## config.mk

```make
export PLATFORM = asap7
export DESIGN_NAME = dma_periph_req
export DESIGN_NICKNAME = d
export VERILOG_FILES = /design/src/rtl/dma_periph_req.sv
export SDC_FILE = /design/constraint.sdc
export NUM_CORES = 1
export LEC_CHECK = 0
export BUFFER_PORTS_ARGS = -buffer_cell BUFx2_ASAP7_75t_R
export CAP_MARGIN = 30
export CORE_MARGIN = 1.5
export CORE_UTILIZATION = 55
export CORNER = BC
export DETAILED_ROUTE_END_ITERATION = 8
export PLACE_DENSITY = 0.75
export SYNTH_ARGS = -nofsm -noshare
export SYNTH_HDL_FRONTEND = slang
export SYNTH_SLANG_ARGS = --single-unit
```

## constraint.sdc

```tcl
# times in ps, capacitances in fF
create_clock -name CLK -period 215 [get_ports CLK]
set_input_delay 43 -clock CLK [delete_from_list [all_inputs] [get_ports CLK]]
set_output_delay 43 -clock CLK [all_outputs]
set_load 0.5 [all_outputs]
```

## src/rtl/dma_periph_req.sv

```systemverilog
// Peripheral-side DMA request block: a small first-word-fall-through FIFO that the
// device fills. It raises DREQ to an 8237-style controller and drains on IOR_N rising edges under DACK.
module dma_periph_req #(
    parameter int DEPTH           = 8,
    parameter int THRESHOLD       = 1,
    parameter int DEMAND          = 0,
    parameter int DREQ_ACTIVE_LOW = 0,
    parameter int DACK_ACTIVE_LOW = 1
) (
    input  logic       CLK,
    input  logic       RESET,
    input  logic       WR_EN,
    input  logic [7:0] WR_DATA,
    output logic       FULL,
    output logic [4:0] LEVEL,
    output logic       DREQ,
    input  logic       DACK,
    input  logic       IOR_N,
    input  logic       EOP_N,
    output logic [7:0] DB_OUT,
    output logic       DB_OE,
    output logic       TC_SEEN,
    input  logic       CLR_TC,
    output logic       OVF,
    output logic       UDF
);

    localparam int         AW       = (DEPTH > 1) ? $clog2(DEPTH) : 1;
    localparam logic [4:0] DEPTH_L  = 5'(DEPTH);
    localparam logic [4:0] THR_L    = 5'(THRESHOLD);
    localparam logic       DREQ_POL = (DREQ_ACTIVE_LOW != 0);
    localparam logic       DACK_POL = (DACK_ACTIVE_LOW != 0);
    localparam logic       DEMAND_L = (DEMAND != 0);

    typedef enum logic [1:0] {IDLE, REQ, XFER, RECOVER} stateT;

    stateT          state, stateNxt;
    logic [7:0]     mem [DEPTH];
    logic [AW-1:0]  wrPtr, rdPtr;
    logic [4:0]     count;
    logic           live;
    logic           iorPrev, dackPrev;
    logic           tcSeen, ovf, udf, xferDone;
    logic           dackAct, iorRise, pop, push, full, eopHit, reqInt;

    assign dackAct = DACK ^ DACK_POL;
    assign full    = (count == DEPTH_L);
    // live gates the first edge after reset release so no push/pop can slip through
    assign iorRise = live & IOR_N & ~iorPrev & dackAct & dackPrev;
    assign pop     = iorRise & (count != 5'd0);
    // a pop in the same cycle frees a slot, so a push while full still lands
    assign push    = live & WR_EN & (~full | pop);
    assign eopHit  = ~EOP_N & ((state == REQ) | (state == XFER));

    always_ff @(posedge CLK) begin
        if (push) mem[wrPtr] <= WR_DATA;
    end

    always_ff @(posedge CLK or negedge RESET) begin
        if (!RESET) begin
            wrPtr <= '0;
            rdPtr <= '0;
            count <= 5'd0;
        end else begin
            if (push) wrPtr <= wrPtr + 1'b1;
            if (pop)  rdPtr <= rdPtr + 1'b1;
            case ({push, pop})
                2'b10:   count <= count + 5'd1;
                2'b01:   count <= count - 5'd1;
                default: count <= count;
            endcase
        end
    end

    always_ff @(posedge CLK or negedge RESET) begin
        if (!RESET) begin
            live     <= 1'b0;
            iorPrev  <= 1'b1;
            dackPrev <= 1'b0;
            tcSeen   <= 1'b0;
            ovf      <= 1'b0;
            udf      <= 1'b0;
            xferDone <= 1'b0;
            state    <= IDLE;
        end else begin
            live     <= 1'b1;
            iorPrev  <= IOR_N;
            dackPrev <= dackAct;
            ovf      <= live & WR_EN & full & ~pop;
            udf      <= iorRise & (count == 5'd0);
            if (eopHit)      tcSeen <= 1'b1;
            else if (CLR_TC) tcSeen <= 1'b0;
            if (state != XFER) xferDone <= 1'b0;
            else if (pop)      xferDone <= 1'b1;
            state    <= stateNxt;
        end
    end

    always_comb begin
        stateNxt = state;
        reqInt   = 1'b0;
        case (state)
            IDLE: begin
                if ((count >= THR_L) && !tcSeen) stateNxt = REQ;
            end
            REQ: begin
                reqInt = ~tcSeen;
                // an EOP with no ack pending would otherwise strand us in REQ
                if (dackAct)     stateNxt = XFER;
                else if (eopHit) stateNxt = RECOVER;
            end
            XFER: begin
                reqInt = ~tcSeen & (DEMAND_L ? (count != 5'd0) : ~xferDone);
                if (!dackAct) stateNxt = RECOVER;
            end
            default: stateNxt = IDLE;
        endcase
    end

    assign FULL    = full;
    assign LEVEL   = count;
    assign DREQ    = reqInt ^ DREQ_POL;
    assign DB_OUT  = (count != 5'd0) ? mem[rdPtr] : 8'h00;
    assign DB_OE   = RESET & dackAct & ~IOR_N;
    assign TC_SEEN = tcSeen;
    assign OVF     = ovf;
    assign UDF     = udf;

endmodule
```

==> results.cfg, run 1 <==
[yosys]
synth-simple-area-share_pct = 23.18
synth_cell_types = 29
syn_area_um2 = 60.81
ys_seq_elements = 84
syn_inst = 459
synth_xor_area_share_pct = 2.637
synth_adder_area_share_pct = 0
synth_compound_area_share_pct = 20.86
synth_comb_area_leader = simple AND/OR/NAND/NOR gates
async_flop_share_pct = 23.81
avgSynthCellArea_um2 = 0.1325
ys_warn_count = 1
synth_flop_cell = DFFHQNx1
yosysSeqAreaShare_pct = 43.16

[layout]
antenna_cells = 0
final_cell_mix = 97 x NAND2x1, 67 x OA21x2, 64 x DFFHQNx1, 57 x INVx1, 39 x BUFx2
final_common_cell = NAND2x1
drive_above_1_share_pct = 39.59
fin_nets = 548
stdcell_count = 614
design_area_um2 = 68.98
syn2layout_area_growth_pct = 13.43

[timing]
hold_viol = 0
period_share_pct = 122.1
finalMaxSlewViolations = 0
holdWs_ps = 3.530
fmax_ghz = 3.810
relSlewSlack_pct = 75.10
worst_pin_slew_ps = 79.69
finClkSkew_ps = 4.648
fin_crit_ps = 262.5
rsz0062_at_grt = true
finalSetupViolCount = 8
setup_slack_ps = -47.45

[run_status]
status = finished, violations left
violations = negative setup slack

[route]
drt_iter0_drc = 87
m2_length_um = 420
via_per_inst = 6.862
antenna_left = 0
drt_wl_total_mm = 1.135
drtPass1Iterations = 2
wl_m4_um = 112
routedWlPerCell_um = 1.849
drc = 0
vias = 4213
wl_m3_um = 562

[place]
dp_hpwl_um = 740.2
port_buffers = 33
place.gp.congestion = 0.5137
dpl.cell_count = 582
placed_area_um2 = 65.44

[cts]
clock-root-buffer = BUFx2
insertion_delay_ps = 51
numCtsBuffers = 9
cts_sinks = 84
cts_tree = built
path_clk_slew_ps = 32
clockBufferDepth = 2
htreeDepth = 3

[global_route]
grt_max_degree = 21
grt_pass1_wl_mm = 1.837
overflow = 0
first_global_vias = 3848
grtUsageTotal_pct = 7.910

[job]
maxCapViolCount = 0

[pwr]
p_sw_mw = 1.092
power_frac_comb_pct = 50.7
p_leak_nw = 42.56
internal-power_mw = 2.173
peakVddDrop_mv = 18.00
p_seq_share_pct = 39.5
switching_share_pct = 33.45
power_density_nw_per_um2 = 47340
clockPowerShare_pct = 9.8

[die]
fp.dieW_um = 13.52
die_h_um = 13.52
initial_utilization_pct = 56.58
dieArea_um2 = 182.7
io_pins = 34
rows = 38
core_um2 = 107.5

[hold_path]
min_path_type = in -> async

[setup_path]
worstPathCellList = BUFx3 > BUFx6f > NAND2x1 > OA211x2 > OR3x1 > AND3x1 > BUFx3
critPathMaxFanout = 8
arrival_ps = 219
endpoint_kind = primary output
crit_type = reg -> out
cp_slowest_cell = DFFASRHQNx1
crit_path_start_kind = flop
cpPeakStageDelay_ps = 47
cp.required_ps = 172
cp_common_cell = BUFx3
-- area by class of cell --
class	count	area, um^2
clock inverters	6	0.4666
well taps	76	2.216
multi-input cells	286	28.64
flip-flops and latches	84	26.24
inverters	57	2.493
fillers	551	38.51
clock buffers	10	0.8894
tie cells	21	0.9185
repair buffers	74	7.115
-- layer usage --
layer / up-vias / GRT usage, % / share of wire (%)
M6: 0 / 0 / 0
M3: 245 / 15.57 / 50
M2: 2283 / 17.90 / 37
M4: 38 / 2.558 / 9.9
M5: 2 / 2.650 / 3.5
M1: 1645 / - / -
M7: - / 0 / 0
-- critical path, delay by kind of cell (launching register included) --
kind | cells | cell delay [ps]
buffers and inverters | 3 | 52
flip-flops | 1 | 47
AND/OR/NAND/NOR | 3 | 41
AO/OA/AOI/OAI | 1 | 26
-- per-stage QoR --
step | TNS [ps] | worst slack (ps) | power [mW] | util [%]
after global routing | -445.6 | -57.04 | 3.381 | 64.18
after floorplan | 0 | 9.705 | 2.564 | -
final | -367.9 | -47.45 | 3.266 | 64.18
after CTS | -368.1 | -47.42 | 3.247 | 63.82
after detailed placement | 0 | 10.86 | 2.812 | 60.88
after global placement | 0 | 11.72 | 2.795 | 60.88
-- worst paths after layout --
kind | slack, ps | start | cells past startpoint | to
setup / recovery | -47 | rdPtr[0]$_DFFE_PN0P_ | 7 | DB_OUT[6]
hold / removal | 4 | RESET | 2 | LEVEL[4]$_DFFE_PN0P_
setup reg to reg | 14 | live$_DFF_PN0_ | 5 | LEVEL[1]$_DFFE_PN0P_
hold reg to reg | 43 | xferDone$_DFFE_PN0P_ | 1 | xferDone$_DFFE_PN0P_
max in group asynchronous | 178 | RESET | 2 | iorPrev$_DFF_PN1_
min in group CLK | 8 | EOP_N | 3 | TC_SEEN$_DFFE_PN0P_
-- cell usage after synthesis, types with 8 or more instances --
cell type | instances | area (um^2)
AND3x1 | 18 | 1.575
AO21x1 | 15 | 1.312
BUFx2 | 12 | 0.8748
BUFx3 | 8 | 0.6998
DFFASRHQNx1 | 20 | 7.582
DFFHQNx1 | 64 | 18.66
INVx1 | 57 | 2.493
NAND2x1 | 100 | 8.748
OA211x2 | 33 | 3.849
OA21x2 | 67 | 6.838
OR3x1 | 17 | 1.487
XNOR2x2 | 10 | 1.604
-- power by group through the flow --
stage | Sequential (mW) | Clock, mW | Combinational [mW]
detailed placement | 1.31 | 0 | 1.50
global placement | 1.31 | 0 | 1.48
floorplan | 1.31 | 0 | 1.25
CTS | 1.29 | 0.325 | 1.63
global route | 1.31 | 0.342 | 1.73
finish | 1.29 | 0.320 | 1.66
-- registers in the layout (all words and copies together), names as in the netlist --
register,flops
mem,64
LEVEL,5
rdPtr,3
wrPtr,3
state,2
OVF,1
TC_SEEN,1
UDF,1
dackPrev,1
iorPrev,1
live,1
xferDone,1
-- what timing repair did --
action | in CTS | in global routing
hold buffers | 5 | 0
gates cloned | 5 | 0
pin swaps | 44 | 6
endpoints found under the setup margin | 10 | 9
hold endpoints to repair | 3 | 0
resized for setup | 22 | 4
setup buffers | 4 | 2
-- logic make-up after synthesis --
family	after synthesis
compound gates	120
simple gates	156
xor+xnor	10
buf+inv	88
flops	84
other cells	1
(Power assumes the default switching activity.)
==> inputs of run 2 (changes only) <==
--- a/config.mk
+++ b/config.mk
@@ -12,6 +12,7 @@
 export CORNER = BC
 export DETAILED_ROUTE_END_ITERATION = 8
 export PLACE_DENSITY = 0.75
+export SKIP_LAST_GASP = 1
 export SYNTH_ARGS = -nofsm -noshare
 export SYNTH_HDL_FRONTEND = slang
 export SYNTH_SLANG_ARGS = --single-unit
==> results.cfg, run 2 (synthesis results as in run 1) <==
[place]
port_buffers = 33
place.gp.congestion = 0.5137
dp_hpwl_um = 740.2
place_worst_setup_slack_ps = 10.86

[timing]
finClkSkew_ps = 4.924
hold_viol = 0
fin_crit_ps = 263.0
period_share_pct = 122.3
fmax_ghz = 3.802
setup_slack_ps = -48.04
holdWs_ps = 3.826
finalMaxSlewViolations = 0
relSlewSlack_pct = 74.98
finalSetupViolCount = 8
worst_pin_slew_ps = 80.07
rsz0062_at_grt = true
totalNegativeSetupSlack_ps = -368.7

[layout]
multi_input_area_um2 = 28.58
fin_nets = 548
fillers = 552
regArea_um2 = 26.24
drive_above_1_share_pct = 39.41
largest_reg_flops = 64
syn2layout_area_growth_pct = 13.33
fin_util_pct = 64.12
top_register = mem
final_cell_mix = 98 x NAND2x1, 67 x OA21x2, 64 x DFFHQNx1, 57 x INVx1, 39 x BUFx2
final_common_cell = NAND2x1
antenna_cells = 0

[hold_path]
min_path_type = in -> async

[cts]
cts_tree = built
cts_sinks = 84
numCtsBuffers = 9
insertion_delay_ps = 51
path_clk_slew_ps = 33
clockBufferDepth = 2
clock-root-buffer = BUFx2
htreeDepth = 3

[pwr]
peakVddDrop_mv = 17.98
p_leak_nw = 42.47
fin_total_pwr_mw = 3.262
power_density_nw_per_um2 = 47330

[route]
drt_wl_total_mm = 1.135
routedWlPerCell_um = 1.849
vias = 4183
drtPass1Iterations = 3
via_per_inst = 6.813
antenna_left = 0
drt_iter0_drc = 76
drc = 0

[die]
dieArea_um2 = 182.7
initial_utilization_pct = 56.58
die_h_um = 13.52
rows = 38
fp.dieW_um = 13.52
io_pins = 34
core_um2 = 107.5

[global_route]
first_global_vias = 3853
overflow = 0
grt_max_degree = 21
grtUsageTotal_pct = 7.914
grt_pass1_wl_mm = 1.838

[setup_path]
critPathMaxFanout = 8
cp_common_cell = BUFx3
endpoint_kind = primary output
cp_top_family = buffers and inverters
cp.required_ps = 172
arrival_ps = 220
crit_path_start_kind = flop
cp_slowest_cell = DFFASRHQNx1
worstPathCellList = BUFx3 > BUFx6f > NAND2x1 > OA211x2 > OR3x1 > AND3x1 > BUFx3
crit_type = reg -> out
cpPeakStageDelay_ps = 48
cp.buffers_inverters = 3

[run_status]
status = finished, violations left
violations = negative setup slack

[job]
maxCapViolCount = 0
run 2: cell type report:
| type | count | share of cell area [%] |
|---|---|---|
| clock buffer | 10 | 1.290 |
| clock inverter | 6 | 0.6770 |
| inverter | 57 | 3.618 |
| multi-input combinational | 286 | 41.46 |
| sequential | 84 | 38.08 |
| tap | 76 | 3.216 |
| tie | 21 | 1.333 |
| timing repair buffer | 74 | 10.32 |
run 2: what timing repair did:
action	in CTS	in global routing
hold buffers	5	0
gates cloned	5	0
setup buffers	4	2
hold endpoints to repair	3	0
setup endpoints to repair	10	9
resized for setup	22	3
pin swaps	41	11
run 2: metal layers:
| layer | up-vias | part of all wire [%] | GRT usage [%] | wire [um] |
|---|---|---|---|---|
| M5 | 2 | 3.4 | 2.650 | 39 |
| M7 | - | 0 | 0 | 0 |
| M4 | 40 | 9.3 | 2.558 | 105 |
| M3 | 239 | 49 | 15.60 | 557 |
| M6 | 0 | 0 | 0 | 0 |
| M2 | 2257 | 38 | 17.88 | 432 |
| M1 | 1645 | - | - | - |
run 2: final timing paths:
check,from,to,slack [ps],cells past startpoint
max,rdPtr[0]$_DFFE_PN0P_,DB_OUT[6],-48,7
min,RESET,LEVEL[4]$_DFFE_PN0P_,4,2
max reg2reg,live$_DFF_PN0_,LEVEL[1]$_DFFE_PN0P_,14,5
min reg2reg,xferDone$_DFFE_PN0P_,xferDone$_DFFE_PN0P_,43,1
max in group asynchronous,RESET,iorPrev$_DFF_PN1_,180,2
min in group CLK,EOP_N,TC_SEEN$_DFFE_PN0P_,8,3
run 2: report_power, final:
part           switching (mW)  internal [mW]
registers               0.226           1.06
clock network           0.215          0.105
logic                   0.648           1.01
total                    1.09           2.17
run 2: per-stage QoR:
step	std cells	cell area (um^2)
3_3_place_gp	582	65.44
2_1_floorplan	479	61.69
4_1_cts	612	68.60
5_1_grt	614	68.92
6_report	614	68.92
3_5_place_dp	582	65.44
==> inputs of run 3 (changes only) <==
--- a/config.mk
+++ b/config.mk
@@ -12,6 +12,7 @@
 export CORNER = BC
 export DETAILED_ROUTE_END_ITERATION = 8
 export PLACE_DENSITY = 0.75
+export REMOVE_ABC_BUFFERS = 1
 export SKIP_LAST_GASP = 1
 export SYNTH_ARGS = -nofsm -noshare
 export SYNTH_HDL_FRONTEND = slang
==> results.cfg, run 3 (synthesis results as in run 1) <==
[pwr]
peakVddDrop_mv = 18.36
switching_share_pct = 31.94
power_frac_comb_pct = 48.6
p_seq_share_pct = 38.1
fin_total_pwr_mw = 3.390
internal-power_mw = 2.307
p_sw_mw = 1.083
clockPowerShare_pct = 13.3
p_leak_nw = 43.31
power_density_nw_per_um2 = 48510

[layout]
stdcell_count = 610
top_register = mem
final_cell_mix = 96 x NAND2x1, 67 x OA21x2, 64 x DFFHQNx1, 57 x INVx1, 40 x BUFx2
design_area_um2 = 69.88
drive_above_1_share_pct = 39.33
fin_nets = 544
antenna_cells = 0
fin_util_pct = 65.02
fillers = 565
syn2layout_area_growth_pct = 14.91
final_common_cell = NAND2x1
largest_reg_flops = 64

[setup_path]
crit_start = rdPtr[0]$_DFFE_PN0P_
r2r-start = LEVEL[4]$_DFFE_PN0P_
critPathMaxFanout = 7
cp.required_ps = 172
endpoint_kind = primary output
crit_path_start_kind = flop
arrival_ps = 219
crit_type = reg -> out

[die]
dieArea_um2 = 182.7
fp.dieW_um = 13.52
die_h_um = 13.52
io_pins = 34
core_um2 = 107.5
initial_utilization_pct = 56.58
rows = 38

[place]
place_worst_setup_slack_ps = 10.16
place.gp.congestion = 0.5156
placed_area_um2 = 65.17
dpl.cell_count = 579
port_buffers = 33
dp_hpwl_um = 674.5

[cts]
path_clk_slew_ps = 33
cts_tree = built
clockBufferDepth = 2
numCtsBuffers = 9
htreeDepth = 3
cts_sinks = 84
insertion_delay_ps = 49
clock-root-buffer = BUFx2

[timing]
period_share_pct = 122.0
holdWs_ps = 7.160
fmax_ghz = 3.812
finClkSkew_ps = 3.712
worst_pin_slew_ps = 79.99
setup_slack_ps = -47.32
rsz0062_at_grt = true
relSlewSlack_pct = 75.00
fin_crit_ps = 262.3
totalNegativeSetupSlack_ps = -366.3
finalMaxSlewViolations = 0
hold_viol = 0
finalSetupViolCount = 8

[hold_path]
min_path_type = in -> async

[global_route]
grt_pass1_wl_mm = 1.745
overflow = 0
first_global_vias = 3669
grt_max_degree = 21
grtUsageTotal_pct = 7.469

[route]
drt_iter0_drc = 84
drt_wl_total_mm = 1.092
drc = 0
via_per_inst = 6.810
antenna_left = 0
drtPass1Iterations = 3
vias = 4154
routedWlPerCell_um = 1.790

[job]
maxCapViolCount = 0

[run_status]
status = finished, violations left
violations = negative setup slack
-- run 3: cell count changes in the layout (fill, tap and decap cells not counted), sizes merged --
| cell | change |
|---|---|
| INV | -5 |
| CKINVDC | +1 |
-- run 3: power by group through the flow --
stage / Clock [mW] / Combinational, mW / Sequential, mW
3_3_place_gp: 0 / 1.46 / 1.32
6_report: 0.450 / 1.65 / 1.29
5_1_grt: 0.472 / 1.72 / 1.31
2_1_floorplan: 0 / 1.11 / 1.40
3_5_place_dp: 0 / 1.47 / 1.32
4_1_cts: 0.455 / 1.62 / 1.30
-- run 3: repair_timing --
action,CTS,global route
endpoints found under the hold margin,3,1
gates resized for setup,24,2
setup buffers,2,4
cloned,4,0
pin swaps,48,11
hold buffers,4,1
endpoints found under the setup margin,10,10
-- run 3: layer usage --
layer	wire, um	GRT usage (%)	vias up
M7	0	0	-
M1	-	-	1637
M4	92	1.705	36
M2	450	17.73	2256
M6	0	0	0
M3	518	14.50	225
M5	31	2.606	0
-- run 3: final timing paths --
path	slack (ps)	endpoint	cells after the start
worst min-delay path	7	rdPtr[0]$_DFFE_PN0P_	2
max in group asynchronous	178	iorPrev$_DFF_PN1_	2
min in group CLK	11	TC_SEEN$_DFFE_PN0P_	3
worst max-delay path	-47	DB_OUT[1]	7
worst max register to register	14	LEVEL[1]$_DFFE_PN0P_	5
worst min register to register	44	xferDone$_DFFE_PN0P_	1
-- run 3: critical path, stage by stage, from the launching register on --
cell and delay [ps]:
DFFASRHQNx1 50, BUFx6f 21, BUFx12f 17, NAND2x1 6
OA211x2 25, OR3x1 21, AND3x1 14, BUFx3 13
-- run 3: layout make-up --
cell class | instances | area, um^2 | share of cell area, %
inverter | 57 | 2.493 | 3.568
multi-input combinational | 286 | 28.69 | 41.06
tie | 21 | 0.9185 | 1.314
timing repair buffer | 70 | 6.969 | 9.973
clock buffer | 14 | 1.954 | 2.796
clock inverter | 2 | 0.3937 | 0.5633
sequential | 84 | 26.24 | 37.55
tap | 76 | 2.216 | 3.171
